==> config.mk <==
export PLATFORM = asap7
export DESIGN_NAME = rgn_mode
export DESIGN_NICKNAME = d
export VERILOG_FILES = /design/src/rtl/rgn_pkg.sv /design/src/rtl/rgn_shift.sv /design/src/rtl/rgn_mode.sv
export SDC_FILE = /design/constraint.sdc
export NUM_CORES = 1
export LEC_CHECK = 0
export BUFFER_PORTS_ARGS = -buffer_cell BUFx4_ASAP7_75t_R
export CAP_MARGIN = 20
export CORE_MARGIN = 1.2
export CORE_UTILIZATION = 34
export CORNER = WC
export DETAILED_ROUTE_END_ITERATION = 10
export SYNTH_ARGS = -nofsm -noshare
export SYNTH_HDL_FRONTEND = slang
export SYNTH_HIERARCHICAL = 1
export SYNTH_MINIMUM_KEEP_SIZE = 0
export SYNTH_SLANG_ARGS = --single-unit
==> constraint.sdc <==
# times in ps, capacitances in fF
create_clock -name clk -period 960 [get_ports clk]
set_input_delay 96 -clock clk [delete_from_list [all_inputs] [get_ports clk]]
set_output_delay 96 -clock clk [all_outputs]
set_load 0.5 [all_outputs]
==> src/rtl/rgn_pkg.sv <==
`default_nettype none
// ============================================================================
// Module   : rgn_pkg
// Purpose  : Shared definitions for the rgn_mode register: operation-select
//            width and the encodings of the eight operations.
// Revision : 1.0  initial release
// ============================================================================
package rgn_pkg;

    localparam int OP_W = 3;

    typedef logic [OP_W-1:0] op_t;

    localparam op_t OP_HOLD = 3'b000;
    localparam op_t OP_LOAD = 3'b001;
    localparam op_t OP_INC  = 3'b010;
    localparam op_t OP_DEC  = 3'b011;
    localparam op_t OP_ASL  = 3'b100;
    localparam op_t OP_LSR  = 3'b101;
    localparam op_t OP_ROL  = 3'b110;
    localparam op_t OP_ROR  = 3'b111;

endpackage : rgn_pkg
`default_nettype wire

==> src/rtl/rgn_shift.sv <==
`default_nettype none
// ============================================================================
// Module   : rgn_shift
// Purpose  : Combinational shift/rotate next-value and carry generation for
//            rgn_mode (ASL, LSR, ROL, ROR).
// Ports    : din   - current register contents
//            ci    - carry-in shifted into the vacated bit on rotates
//            op    - operation select (only shift ops produce a new value;
//                    any other code passes din/co_in through)
//            co_in - current carry flag, returned for non-shift codes
//            dout  - next register value
//            co    - next carry flag (bit shifted out)
// Revision : 1.0  initial release
// ============================================================================
module rgn_shift
    import rgn_pkg::*;
#(
    parameter int WIDTH = 8
) (
    input  logic [WIDTH-1:0] din,
    input  logic             ci,
    input  logic [OP_W-1:0]  op,
    input  logic             co_in,
    output logic [WIDTH-1:0] dout,
    output logic             co
);

    always_comb begin
        dout = din;
        co   = co_in;
        case (op)
            OP_ASL: begin
                dout = {din[WIDTH-2:0], 1'b0};
                co   = din[WIDTH-1];
            end
            OP_LSR: begin
                dout = {1'b0, din[WIDTH-1:1]};
                co   = din[0];
            end
            OP_ROL: begin
                dout = {din[WIDTH-2:0], ci};
                co   = din[WIDTH-1];
            end
            OP_ROR: begin
                dout = {ci, din[WIDTH-1:1]};
                co   = din[0];
            end
            default: begin
                dout = din;
                co   = co_in;
            end
        endcase
    end

endmodule : rgn_shift
`default_nettype wire

==> src/rtl/rgn_mode.sv <==
`default_nettype none
// ============================================================================
// Module   : rgn_mode
// Purpose  : Single WIDTH-bit register with load/inc/dec and (optionally)
//            shift/rotate operations, a registered carry/borrow flag and
//            combinational zero/negative flags.
// Config   : RGN_MODE_SHIFT_EN - when defined, ops 100..111 perform
//            ASL/LSR/ROL/ROR via rgn_shift; when undefined they hold and
//            ci is unused.
// Ports    : clk  - clock, rising edge
//            rst  - asynchronous active-high reset (dout=RST_VAL, co=0)
//            di   - parallel load data
//            ci   - carry-in for rotates
//            op   - operation select (rgn_pkg encodings)
//            dout - register contents ('do' is a reserved word)
//            co   - registered carry/borrow flag
//            zo   - high when dout == 0
//            no   - dout MSB
// Revision : 1.0  initial release
// ============================================================================
module rgn_mode
    import rgn_pkg::*;
#(
    parameter int               WIDTH   = 8,
    parameter logic [WIDTH-1:0] RST_VAL = '0
) (
    input  logic             clk,
    input  logic             rst,
    input  logic [WIDTH-1:0] di,
    input  logic             ci,
    input  logic [OP_W-1:0]  op,
    output logic [WIDTH-1:0] dout,
    output logic             co,
    output logic             zo,
    output logic             no
);

    localparam logic [WIDTH-1:0] c_one = WIDTH'(1);

    logic [WIDTH-1:0] r_do;
    logic             r_co;
    logic [WIDTH-1:0] w_nxt_do;
    logic             w_nxt_co;
    logic [WIDTH-1:0] w_sh_do;
    logic             w_sh_co;

`ifdef RGN_MODE_SHIFT_EN
    rgn_shift #(
        .WIDTH (WIDTH)
    ) u_shift (
        .din   (r_do),
        .ci    (ci),
        .op    (op),
        .co_in (r_co),
        .dout  (w_sh_do),
        .co    (w_sh_co)
    );
`else
    // Shift ops collapse to hold; ci has no consumer in this build.
    logic w_unused_ci;
    assign w_unused_ci = ci;
    assign w_sh_do     = r_do;
    assign w_sh_co     = r_co;
`endif

    always_comb begin
        w_nxt_do = r_do;
        w_nxt_co = r_co;
        case (op)
            OP_HOLD: begin
                w_nxt_do = r_do;
                w_nxt_co = r_co;
            end
            OP_LOAD: begin
                w_nxt_do = di;
            end
            OP_INC: begin
                w_nxt_do = r_do + c_one;
                // Carry only on the all-ones -> zero wrap.
                w_nxt_co = &r_do;
            end
            OP_DEC: begin
                w_nxt_do = r_do - c_one;
                // Borrow convention: flag drops to 0 only on zero -> all-ones.
                w_nxt_co = |r_do;
            end
            default: begin
                w_nxt_do = w_sh_do;
                w_nxt_co = w_sh_co;
            end
        endcase
    end

    always_ff @(posedge clk or posedge rst) begin
        if (rst) begin
            r_do <= RST_VAL;
            r_co <= 1'b0;
        end else begin
            r_do <= w_nxt_do;
            r_co <= w_nxt_co;
        end
    end

    assign dout = r_do;
    assign co   = r_co;
    assign zo   = (r_do == '0);
    assign no   = r_do[WIDTH-1];

endmodule : rgn_mode
`default_nettype wire

==> asap7_excerpts/config.mk <==
# From asap7/config.mk (excerpt)
# A value set with ?= is a default, which the design's own settings replace.
export DONT_USE_CELLS          = *x1p*_ASAP7* *xp*_ASAP7*
export DONT_USE_CELLS          += SDF* ICG*
export IO_PLACER_H             ?= M4
export IO_PLACER_V             ?= M5
export MIN_ROUTING_LAYER       ?= M2
export MIN_CLK_ROUTING_LAYER   ?= M4
export MAX_ROUTING_LAYER       ?= M7
==> asap7_excerpts/tech.lef <==
# From asap7/lef/asap7_tech_1x_201209.lef (excerpt)
LAYER M2
  TYPE ROUTING ;
  DIRECTION HORIZONTAL ;
  WIDTH 0.018 ;
  PITCH 0.045 0.036 ;
END M2
LAYER M3
  TYPE ROUTING ;
  DIRECTION VERTICAL ;
  PITCH 0.036 ;
  WIDTH 0.018 ;
END M3
LAYER M4
  TYPE ROUTING ;
  DIRECTION HORIZONTAL ;
  PITCH 0.048 ;
  WIDTH 0.024 ;
END M4
LAYER M5
  TYPE ROUTING ;
  DIRECTION VERTICAL ;
  PITCH 0.048 ;
  WIDTH 0.024 ;
END M5
LAYER M6
  TYPE ROUTING ;
  DIRECTION HORIZONTAL ;
  PITCH 0.064 ;
  WIDTH 0.032 ;
END M6
LAYER M7
  TYPE ROUTING ;
  DIRECTION VERTICAL ;
  PITCH 0.064 ;
  WIDTH 0.032 ;
  TYPE ROUTING ;
  DIRECTION VERTICAL ;
END M7
# From asap7/lef/asap7sc7p5t_28_R_1x_220121a.lef (excerpt)
SITE asap7sc7p5t
  CLASS CORE ;
  SIZE 0.054 BY 0.270 ;
END asap7sc7p5t
==> asap7_excerpts/setRC.tcl <==
# From asap7/setRC.tcl (excerpt)
# kohm/um and fF/um, for estimates until the routed wires are extracted.
set_layer_rc -layer M2 -resistance 4.62311E-02 -capacitance 1.84542E-01
set_layer_rc -layer M3 -resistance 3.63251E-02 -capacitance 1.53955E-01
set_layer_rc -layer M4 -resistance 2.03083E-02 -capacitance 1.89434E-01
set_layer_rc -layer M5 -resistance 1.93005E-02 -capacitance 1.71593E-01
set_layer_rc -layer M6 -resistance 1.18619E-02 -capacitance 1.76146E-01
set_layer_rc -layer M7 -resistance 1.25311E-02 -capacitance 1.47030E-01
set_wire_rc -signal -resistance 3.23151E-02 -capacitance 1.73323E-01
set_wire_rc -clock -resistance 5.13971E-02 -capacitance 1.44549E-01
==> asap7_excerpts/cells.lib <==
/* Excerpt of the cell library that the flow read, with its values unchanged. Cells: for some kinds
   of gate, the type with the most total area after synthesis of the first run. It also covers part
   of the worst setup path after synthesis of the first run. Delay tables are given for some arcs of
   that path. Units and nominal conditions, the same in each file, are given once. Everything else
   is left out. */
/* asap7/lib/NLDM/asap7sc7p5t_AO_RVT_SS_nldm_211120.lib.gz */
library (asap7sc7p5t_AO_RVT_SS_nldm_211120) {
  delay_model : table_lookup;
  capacitive_load_unit (1,ff);
  leakage_power_unit : "1pW";
  time_unit : "1ps";
  voltage_unit : "1V";
  nom_temperature : 100;
  nom_voltage : 0.63;
  operating_conditions (PVT_0P63V_100C) {
    process : 1;
    temperature : 100;
    voltage : 0.63;
  }
  cell (AO32x1_ASAP7_75t_R) {
    area : 0.11664;
    leakage_power () {
      value : 1602.66;
    }
    pin (Y) {
      direction : output;
      function : "(A1 * A2 * A3) + (B1 * B2)";
    }
    pin (A1) {
      direction : input;
      capacitance : 0.466978;
      rise_capacitance : 0.464106;
      fall_capacitance : 0.466978;
    }
    pin (A2) {
      direction : input;
      capacitance : 0.382854;
      rise_capacitance : 0.382854;
      fall_capacitance : 0.380172;
    }
    pin (A3) {
      direction : input;
      capacitance : 0.431154;
      rise_capacitance : 0.431154;
      fall_capacitance : 0.427334;
    }
    pin (B1) {
      direction : input;
      capacitance : 0.415392;
      rise_capacitance : 0.415392;
      fall_capacitance : 0.415157;
    }
    pin (B2) {
      direction : input;
      capacitance : 0.373094;
      rise_capacitance : 0.373094;
      fall_capacitance : 0.368904;
    }
  }
}
/* asap7/lib/NLDM/asap7sc7p5t_INVBUF_RVT_SS_nldm_220122.lib.gz */
library (asap7sc7p5t_INVBUF_RVT_SS_nldm_211120) {
  lu_table_template (delay_template_7x7_x1) {
    variable_1 : input_net_transition;
    variable_2 : total_output_net_capacitance;
  }
  cell (INVx1_ASAP7_75t_R) {
    area : 0.04374;
    leakage_power () {
      value : 707.158;
    }
    pin (Y) {
      direction : output;
      function : "!A";
      timing () {
        related_pin : "A";
        timing_sense : negative_unate;
        timing_type : combinational;
        cell_rise (delay_template_7x7_x1) {
          index_1 ("5, 10, 20, 40, 80, 160, 320");
          index_2 ("0.72, 1.44, 2.88, 5.76, 11.52, 23.04, 46.08");
          values ( \
            "9.93603, 14.6233, 23.8787, 42.3144, 79.1168, 152.711, 299.817", \
            "11.7055, 16.4251, 25.6911, 44.1006, 80.8881, 154.471, 301.598", \
            "15.21, 20.0288, 29.3156, 47.7034, 84.4857, 158.116, 305.027", \
            "20.1677, 26.8262, 36.9058, 55.3468, 92.0173, 165.379, 312.396", \
            "26.7299, 36.0015, 49.924, 70.5385, 107.323, 180.453, 327.172", \
            "35.0102, 47.861, 67.3146, 96.2208, 137.845, 211.234, 357.597", \
            "45.5214, 63.2034, 89.6068, 130.32, 188.379, 272.288, 419.513" \
          );
        }
      }
    }
    pin (A) {
      direction : input;
      capacitance : 0.578766;
      rise_capacitance : 0.578766;
      fall_capacitance : 0.578112;
    }
  }
}
/* asap7/lib/NLDM/asap7sc7p5t_OA_RVT_SS_nldm_211120.lib.gz */
library (asap7sc7p5t_OA_RVT_SS_nldm_211120) {
  cell (OAI21x1_ASAP7_75t_R) {
    area : 0.11664;
    leakage_power () {
      value : 1909.21;
    }
    pin (Y) {
      direction : output;
      function : "(!A1 * !A2) + (!B)";
    }
    pin (A1) {
      direction : input;
      capacitance : 1.02824;
      rise_capacitance : 1.02824;
      fall_capacitance : 1.01848;
    }
    pin (A2) {
      direction : input;
      capacitance : 0.874367;
      rise_capacitance : 0.874367;
      fall_capacitance : 0.872499;
    }
    pin (B) {
      direction : input;
      capacitance : 1.16756;
      rise_capacitance : 1.16664;
      fall_capacitance : 1.16756;
    }
  }
}
/* asap7/lib/NLDM/asap7sc7p5t_SEQ_RVT_SS_nldm_220123.lib */
library (asap7sc7p5t_SEQ_RVT_SS_nldm_220123) {
  cell (DFFASRHQNx1_ASAP7_75t_R) {
    area : 0.37908;
    leakage_power () {
      value : 4004.39;
    }
    pin (QN) {
      direction : output;
      function : "IQN";
    }
    pin (CLK) {
      direction : input;
      capacitance : 0.433982;
      rise_capacitance : 0.433982;
      fall_capacitance : 0.433396;
    }
    pin (D) {
      direction : input;
      capacitance : 0.527811;
      rise_capacitance : 0.527811;
      fall_capacitance : 0.521693;
    }
    pin (RESETN) {
      direction : input;
      capacitance : 0.704025;
      rise_capacitance : 0.704025;
      fall_capacitance : 0.701066;
    }
    pin (SETN) {
      direction : input;
      capacitance : 1.02641;
      rise_capacitance : 1.02641;
      fall_capacitance : 1.0259;
    }
    ff (IQN,IQNN) {
      clear : "!SETN";
      clocked_on : "CLK";
      next_state : "!D";
      preset : "!RESETN";
    }
  }
}
/* asap7/lib/NLDM/asap7sc7p5t_SIMPLE_RVT_SS_nldm_211120.lib.gz */
library (asap7sc7p5t_SIMPLE_RVT_SS_nldm_211120) {
  lu_table_template (delay_template_7x7_x1) {
    variable_1 : input_net_transition;
    variable_2 : total_output_net_capacitance;
  }
  cell (AND3x1_ASAP7_75t_R) {
    area : 0.08748;
    leakage_power () {
      value : 1507.8;
    }
    pin (Y) {
      direction : output;
      function : "(A * B * C)";
      timing () {
        related_pin : "B";
        timing_sense : positive_unate;
        timing_type : combinational;
        cell_rise (delay_template_7x7_x1) {
          index_1 ("5, 10, 20, 40, 80, 160, 320");
          index_2 ("0.72, 1.44, 2.88, 5.76, 11.52, 23.04, 46.08");
          values ( \
            "33.6569, 39.564, 49.8215, 68.7837, 105.788, 179.452, 326.543", \
            "34.9345, 40.8306, 51.0762, 70.0418, 107.052, 180.686, 327.81", \
            "37.3614, 43.2361, 53.491, 72.458, 109.476, 183.121, 330.244", \
            "42.0792, 47.922, 58.1606, 77.1528, 114.174, 187.835, 334.959", \
            "49.7232, 55.8127, 66.2877, 85.4191, 122.484, 196.174, 343.306", \
            "61.1258, 67.4347, 78.0918, 97.4716, 134.817, 208.641, 355.692", \
            "77.8002, 84.6738, 95.8631, 115.464, 152.936, 227.205, 374.672" \
          );
        }
      }
    }
    pin (A) {
      direction : input;
      capacitance : 0.548668;
      rise_capacitance : 0.547046;
      fall_capacitance : 0.548668;
    }
    pin (B) {
      direction : input;
      capacitance : 0.511133;
      rise_capacitance : 0.511133;
      fall_capacitance : 0.501984;
    }
    pin (C) {
      direction : input;
      capacitance : 0.510343;
      rise_capacitance : 0.510343;
      fall_capacitance : 0.499426;
    }
  }
}
* Use of the excerpt's cells after synthesis of the first run
** Instances and area
- DFFASRHQNx1 :: number 9, area of all instances 3.412 um^2
- AND3x1 :: number 9, area of all instances 0.787 um^2
- AO32x1 :: number 6, area of all instances 0.700 um^2
- INVx1 :: number 14, area of all instances 0.612 um^2
- OAI21x1 :: number 5, area of all instances 0.583 um^2
- other types (26) :: number 58, area of all instances 6.211 um^2
- total :: number 101, area of all instances 12.306 um^2

* Cell delays on the worst setup path before layout of the first run
OpenSTA, ideal clock, no wires.
** Launch
- Kind :: input-to-reg
- Input arrival :: 96.0 ps
** Arcs
- BUFx2 :: pins A to Y, transitions fall to fall, input slew 0.0 ps, fanout 8, load 4.68 fF, cell delay 35.6 ps, arrival at the output 131.6 ps
- OR3x2 :: pins A to Y, transitions fall to fall, input slew 30.4 ps, fanout 6, load 5.73 fF, cell delay 73.2 ps, arrival at the output 204.9 ps
- INVx6 :: pins A to Y, transitions fall to rise, input slew 45.0 ps, fanout 6, load 5.45 fF, cell delay 22.3 ps, arrival at the output 227.2 ps
- FAx1 :: pins CI to CON, transitions rise to fall, input slew 25.9 ps, fanout 4, load 2.50 fF, cell delay 42.8 ps, arrival at the output 269.9 ps
- INVx1 :: pins A to Y, transitions fall to rise, input slew 72.6 ps, fanout 2, load 1.01 fF, cell delay 29.1 ps, arrival at the output 299.0 ps
- AND3x1 :: pins B to Y, transitions rise to rise, input slew 35.0 ps, fanout 2, load 0.94 fF, cell delay 42.7 ps, arrival at the output 341.8 ps
- AO32x1 :: pins B1 to Y, transitions rise to rise, input slew 25.0 ps, fanout 2, load 1.31 fF, cell delay 44.3 ps, arrival at the output 386.1 ps
- AO32x1 :: pins A3 to Y, transitions rise to rise, input slew 29.3 ps, fanout 1, load 0.51 fF, cell delay 36.8 ps, arrival at the output 422.9 ps
- AO22x2 :: pins A2 to Y, transitions rise to rise, input slew 19.2 ps, fanout 1, load 0.53 fF, cell delay 32.7 ps, arrival at the output 455.5 ps
** At the end point
- Arrival time :: 455.5 ps
- Required time :: 925.8 ps
- Slack :: 470.2 ps

==> results of run 1 <==
-- final cells by class --
type                            instances  area, sq um
Tie cell                                9        0.394
Multi-Input combinational cell         69         7.52
Tap cell                               42         1.22
Inverter                               16        0.816
Sequential cell                         9         3.41
Clock buffer                            4        0.292
Fill cell                             191         17.7
Timing Repair Buffer                   23         2.35
-- cell families after synthesis --
logic type	Yosys count
AOI/OAI and AO/OA	33
and+or+nand+nor	33
buffers and inverters	22
DFF	9
xor gates and xnor gates	2
adders and majority gates	1
other	1
-- synthesized netlist by cell type, types with 2 or more instances --
master / instances
AOI21x1: 3
NOR2x1: 3
AO21x1: 7
OR3x1: 4
AND4x1: 5
AO32x1: 6
OR2x2: 2
OA211x2: 2
OR5x1: 2
AO22x1: 4
OAI21x1: 5
AND2x2: 5
INVx1: 14
AO22x2: 2
BUFx2: 5
DFFASRHQNx1: 9
AND3x1: 9
-- metrics by stage --
stage                     worst slack, ps  hold slack (ps)  cells  instance area, sq um  util (%)
after floorplan                       470             80.7    109                  12.7         -
after global placement                402             83.7    168                  15.7      46.7
after detailed placement              402             85.5    168                  15.7      46.7
after CTS                             467             76.5    172                  16.0      47.5
after global routing                  445             77.2    172                  16.0      47.5
final                                 464             75.2    172                  16.0      47.5
-- flip-flops by register name, indices dropped and copies added, names as in the netlist --
signal,flops
dout,8
co,1
-- worst paths after layout --
path / startpoint / endpoint / slack (ps) / cells past startpoint
worst max register to register: dout[0] / dout[6] / 538 / 6
worst max-delay path: op[1] / dout[6] / 464 / 10
worst min register to register: co / co / 84 / 1
max in group asynchronous: rst / dout[4] / 855 / 2
min in group clk: co / co / 84 / 1
worst min-delay path: rst / dout[7] / 75 / 2
-- power by group through the flow --
stage	combinational, W	clock [W]	sequential [W]
floorplan	0.0000174	0	0.0000149
detailed placement	0.0000237	0	0.0000157
global route	0.0000250	0.00000705	0.0000158
CTS	0.0000237	0.00000669	0.0000155
finish	0.0000236	0.00000651	0.0000155
global placement	0.0000236	0	0.0000156
-- metal layers --
| layer | wire length [um] | GRT usage (%) |
|---|---|---|
| M7 | 0 | 0 |
| M6 | 0 | 0 |
| M5 | 13 | 2.49 |
| M4 | 25 | 1.61 |
| M3 | 128 | 9.55 |
| M2 | 123 | 12.1 |
-- critical path, stage by stage --
cell    delay (ps)
BUFx4           48
INVx4           28
OR3x2           78
INVx6           24
FAx1            48
INVx1           36
AND3x1          46
AO32x1          48
AO32x1          38
AO22x2          33
==> flow_summary.ini, run 1 <==
[clock_tree]
clockRootBuffer = BUFx2
htreeDepth = 1
ctsResizeCount = 0
cts_buffers = 3
clock_sinks = 9
clock_latency_ps = 57
cts_tree = built
hold_buffers = 0
cts_setup_buffers = 0
clockBufferDepth = 2
clk_pin_slew_ps = 30

[critical_path]
required_ps = 989
worstSetupEndpointType = flip-flop
worstSetupPathType = in -> reg
critPathMaxFanout = 15
crit_arrival_ps = 526
startpoint_type = primary input

[synthesis]
synthSimpleGateAreaFrac_pct = 25.7
syn_area_sq_um = 12.3
post_synth_xor_area_fraction_pct = 2.61
synth_comb_area_leader = compound AO/OA/AOI/OAI gates
yosysTopAreaCellShare_pct = 27.7
syn_inst = 101
yosys_warnings = 32
synth_fa_ha_area_share_pct = 1.66
ys_ff_latch = 9
yosysTopAreaCell = DFFASRHQNx1
synth-compound-area-share_pct = 31.2
async_reset_ff_share_pct = 100
synth_cell_types = 31
synthTopCellsByArea = DFFASRHQNx1, AND3x1, AO32x1
syn_area_per_cell_sq_um = 0.122
ys_seq_area_share_pct = 27.7
ys.flop_type = DFFASRHQNx1

[drt]
viasPerCell = 6.35
drt_pass1_iterations = 2
drc = 0
wl_per_cell_um = 1.69
drtIter0Drc = 38
routed_wl_um = 291
antenna_left = 0
vias = 1093

[floorplan]
core_area_sq_um = 33.7
row_count = 21
die_h_um = 8.42
start_util_pct = 36.5
ios = 25
dieWidth_um = 8.42
die_area_sq_um = 70.8

[global_route]
overflow = 0
grt_use_total_pct = 5.22
grt_max_degree = 16
grt_pass1_vias = 1023
grt_pass1_wl_um = 468

[finish]
layout.nets = 146
final_common_cell = BUFx4
final_cell_mix = BUFx4, INVx1, AND3x1, DFFASRHQNx1, TIEHIx1
layout-drive-gt1-share_pct = 35.4
antenna-diode-count = 0
syn_to_final_growth_pct = 30.1

[power_and_ir_drop]
switchingPower_w = 0.0000174
swShare_pct = 38.0
p_per_area_nw_per_um2 = 2850
ir_drop_mv = 0.590
leakagePower_nw = 157
clkPwrFrac_pct = 14.3
internal-power_w = 0.0000281
power.total_w = 0.0000456
p_comb_share_pct = 51.7
seq_power_share_pct = 34.0

[run_status]
status = completed

[sta]
slew_headroom_pct = 61.1
setup_tns_ps = 0
grt_setup_unrepaired = no
max_clock_freq_ghz = 2.02
hold_viol = 0
finalCritPeriodShare_pct = 51.7
tightest_slew_ps = 124
slew_violations = 0
setup_viol = 0
period_needed_ps = 496
clock_skew_ps = 2.86

[worst_hold_path]
hold_class = in -> async

[place]
io_buffer_count = 23
place.gp.congestion = 0.473
hpwl_um = 229

[job]
drv_cap = 0
No activity file was read; power rests on OpenSTA's default activity.
==> run 2: changes to the inputs <==
clock period = 460 ps   (was 960 ps; I/O delays follow)
==> flow_summary.ini, run 2 (synthesis gave the netlist of run 1 again) <==
[run_status]
status = completed

[global_route]
grt_pass1_vias = 1126
grt_max_degree = 15
grt_use_total_pct = 5.64
overflow = 0
grt_pass1_wl_um = 493

[finish]
final_common_cell = BUFx4
largest_register_ffs = 8
layout-drive-gt1-share_pct = 39.6
fin_cells = 181
syn_to_final_growth_pct = 35.4
fillers = 198
antenna-diode-count = 0
final_cell_mix = BUFx4, INVx1, BUFx2
layout.nets = 155

[sta]
max_clock_freq_ghz = 2.43
clock_skew_ps = 3.82
grt_setup_unrepaired = no
slew_violations = 0
period_needed_ps = 412
tightest_slew_ps = 124
fin_hold_ws_ps = 24.1
finalCritPeriodShare_pct = 89.5
setup_tns_ps = 0
hold_viol = 0
setup_viol = 0
slew_headroom_pct = 61.3
worst_slack_ps = 48.2

[clock_tree]
clockBufferDepth = 2
cts_buffers = 3
clk_pin_slew_ps = 29
clock_sinks = 9
htreeDepth = 1
ctsResizeCount = 0
clock_latency_ps = 58
clockRootBuffer = BUFx2
hold_buffers = 0
cts_setup_buffers = 0
cts_tree = built

[floorplan]
row_count = 21
dieWidth_um = 8.42
core_area_sq_um = 33.7
die_h_um = 8.42
start_util_pct = 36.5
die_area_sq_um = 70.8
ios = 25

[drt]
drc = 0
antenna_left = 0
viasPerCell = 6.36
drt_pass1_iterations = 2
wl_per_cell_um = 1.64
drtIter0Drc = 38
vias = 1152
routed_wl_um = 296

[critical_path]
critPathMaxFanout = 6
worstSetupEndpointType = flip-flop
startpoint_type = flip-flop
required_ps = 490
worstSetupPathType = reg -> reg
rr_endpoint = dout[7]
slowest_delay_ps = 123
slowest_stage = DFFASRHQNx1
crit_arrival_ps = 442
path_common_cell = AND4x1
reg2reg_depth = 6
r2r_setup_slack_ps = 48
worstReg2RegStart = dout[0]
cp_cell_sequence = OR2x2 > AND4x1 > OAI22x1 > AND4x1 > AO221x1 > OA211x2

[job]
drv_cap = 0

[place]
dpl.cell_count = 177
io_buffer_count = 23
place.gp.congestion = 0.474
hpwl_um = 239
dp_slack_ps = 19.2

[power_and_ir_drop]
power.total_w = 0.0000968
leakagePower_nw = 166
ir_drop_mv = 1.28
p_per_area_nw_per_um2 = 5810

[worst_hold_path]
hold_class = in -> async
[run 2: cell types whose count changed in the layout (fill, tap and decap cells not counted), sizes merged]
cell	change
BUF	+9
[run 2: cell type report]
class	instances	area (sq um)	area share [%]
timing repair buffer	32	3.00	18.0
multi-input combinational	69	7.52	45.1
clock buffer	4	0.292	1.75
sequential	9	3.41	20.5
tap	42	1.22	7.35
tie	9	0.394	2.36
inverter	16	0.816	4.90
[run 2: power breakdown]
| part | switching, W | internal [W] | leakage (nW) |
|---|---|---|---|
| combinational | 0.0000217 | 0.0000297 | 140 |
| sequential | 0.00000823 | 0.0000235 | 21.6 |
| clock | 0.00000667 | 0.00000683 | 3.77 |
| total | 0.0000366 | 0.0000601 | 166 |
[run 2: worst max path at each step]
stage	start	end	slack (ps)	cells past startpoint
finish	dout[0]	dout[7]	48	6
detailed placement	op[1]	dout[6]	19	10
global route	dout[3]	zo	32	4
CTS	dout[0]	dout[7]	48	6
global placement	op[1]	dout[6]	21	10
floorplan	op[2]	dout[6]	20	9
[run 2: metrics by stage]
stage / utilization [%] / area (sq um)
detailed placement: 48.6 / 16.4
CTS: 49.5 / 16.7
floorplan: - / 12.7
global route: 49.5 / 16.7
global placement: 48.6 / 16.4
finish: 49.5 / 16.7
[run 2: per-layer routing]
| layer | vias to the layer above | wire [um] | share of wire (%) | GRT usage, % |
|---|---|---|---|---|
| M1 | 434 | - | - | - |
| M2 | 626 | 114 | 39 | 12.1 |
| M3 | 79 | 136 | 46 | 10.6 |
| M4 | 13 | 29 | 9.8 | 2.03 |
| M5 | 0 | 16 | 5.4 | 3.17 |
| M6 | 0 | 0 | 0 | 0 |
| M7 | - | 0 | 0 | 0 |
[run 2: critical path, delay by kind of cell, from the launching register on]
| kind | cells | cell delay [ps] |
|---|---|---|
| simple gates | 3 | 141 |
| flops | 1 | 123 |
| compound gates | 3 | 118 |
==> run 3: changes to the inputs <==
ABC_AREA = 1   (was unset)
==> flow_summary.ini, run 3 <==
[critical_path]
cp_cell_sequence = INVx1 > OR4x1 > OR5x1 > INVx1 > BUFx4
required_ps = 414
path_common_cell = INVx1
worstSetupPathType = reg -> out
slowest_delay_ps = 92
crit_arrival_ps = 389
worstSetupEndpointType = output port
critPathMaxFanout = 4
startpoint_type = flip-flop
slowest_stage = DFFASRHQNx1

[clock_tree]
clockBufferDepth = 2
htreeDepth = 1
clockRootBuffer = BUFx2
clock_latency_ps = 57
hold_buffers = 0
cts_buffers = 3
cts_tree = built
clk_pin_slew_ps = 29
clock_sinks = 9

[synthesis]
yosys-top-cells-count = INVx1, OAI21x1, NAND2x1
synthTopCellsByArea = DFFASRHQNx1, OAI21x1, NAND2x1
yosysTopAreaCell = DFFASRHQNx1
yosys_warnings = 32
async_reset_ff_share_pct = 100
post-synth-top-count-cell = INVx1
syn_inst = 108
ys.flop_type = DFFASRHQNx1
ys_ff_latch = 9
synth_cell_types = 28
syn_area_sq_um = 13.4
syn_area_per_cell_sq_um = 0.124
ys_seq_area_share_pct = 25.4
yosysTopAreaCellShare_pct = 25.4

[sta]
period_needed_ps = 435
slew_violations = 0
tightest_slew_ps = 132
worst_slack_ps = 25.2
grt_setup_unrepaired = no
finalCritPeriodShare_pct = 94.5
clock_skew_ps = 3.89
max_clock_freq_ghz = 2.30
slew_headroom_pct = 58.8
hold_viol = 0
setup_tns_ps = 0
setup_viol = 0
fin_hold_ws_ps = 28.6

[place]
hpwl_um = 243
place.gp.congestion = 0.469
dp_slack_ps = 36.4
io_buffer_count = 23

[finish]
antenna-diode-count = 0
layout-drive-gt1-share_pct = 40.1
largest_register_ffs = 8
final_cell_mix = BUFx4, INVx1, OAI21x1
layout.nets = 163
final_common_cell = BUFx4
final_util_pct = 48.5
syn_to_final_growth_pct = 33.3

[global_route]
grt_pass1_wl_um = 484
overflow = 0
grt_max_degree = 11
grt_use_total_pct = 5.04
grt_pass1_vias = 1087

[floorplan]
core_area_sq_um = 36.9
ios = 25
row_count = 22
dieWidth_um = 8.68
die_area_sq_um = 75.4
start_util_pct = 36.4
die_h_um = 8.68

[job]
drv_cap = 0

[power_and_ir_drop]
leakagePower_nw = 175
p_per_area_nw_per_um2 = 7740
ir_drop_mv = 1.66

[drt]
antenna_left = 0
vias = 1063
drc = 0
drt_pass1_iterations = 2
wl_per_cell_um = 1.51
viasPerCell = 5.57
drtIter0Drc = 13
routed_wl_um = 288

[worst_hold_path]
hold_class = in -> async

[run_status]
status = completed
[run 3: kinds of logic after synthesis]
group	after synthesis	share of synthesized area, %
xor+xnor	6	7.17
compound gates	33	27.3
flops	9	25.4
simple gates	36	29.1
buf+inv	22	9.13
fa+ha+maj	1	1.52
other cells	1	0.326
[run 3: path summary, 6_finish.rpt]
kind,to,from,slack (ps),depth (start not counted)
min in group clk,dout[1],di[1],34,2
worst max register to register,dout[6],dout[0],72,8
worst max-delay path,zo,dout[4],25,5
worst min register to register,co,co,101,3
max in group asynchronous,dout[1],rst,401,2
worst min-delay path,dout[4],rst,29,2
[run 3: per-layer routing]
| layer | GRT usage [%] | wire length (um) | up-vias |
|---|---|---|---|
| M3 | 10.5 | 145 | 51 |
| M5 | 1.79 | 10 | 0 |
| M7 | 0 | 0 | - |
| M6 | 0 | 0 | 0 |
| M2 | 10.0 | 108 | 574 |
| M1 | - | - | 423 |
| M4 | 2.25 | 23 | 15 |
[run 3: layout make-up]
cell class	count	area [sq um]
fillers	214	19.0
multi-input cells	76	8.73
flip-flops and latches	9	3.41
repair buffers	30	2.87
well taps	44	1.28
inverters	19	0.889
tie cells	9	0.394
clock buffers	4	0.292
[run 3: stage by stage]
stage          power (W)  cells  area [sq um]
6_report        0.000138    191          17.9
5_1_grt         0.000146    191          17.9
3_3_place_gp    0.000123    184          17.4
3_5_place_dp    0.000124    184          17.4
4_1_cts         0.000138    188          17.7
2_1_floorplan   0.000101    116          13.8
[run 3: power breakdown]
part | internal (W) | switching [W] | total [W]
logic | 0.0000493 | 0.0000460 | 0.0000954
registers | 0.0000247 | 0.00000499 | 0.0000297
clock network | 0.00000683 | 0.00000647 | 0.0000133
total | 0.0000808 | 0.0000575 | 0.000138
[run 3: worst max-delay path, delay by kind of cell, from the launching register on]
family / cells / cell delay, ps
DFF: 1 / 92
buffers and inverters: 3 / 89
and+or+nand+nor: 2 / 150
[run 3: repair_timing]
item / CTS / global route
resized for setup: 0 / 0
setup endpoints to repair: 0 / 1
setup buffers: 0 / 3
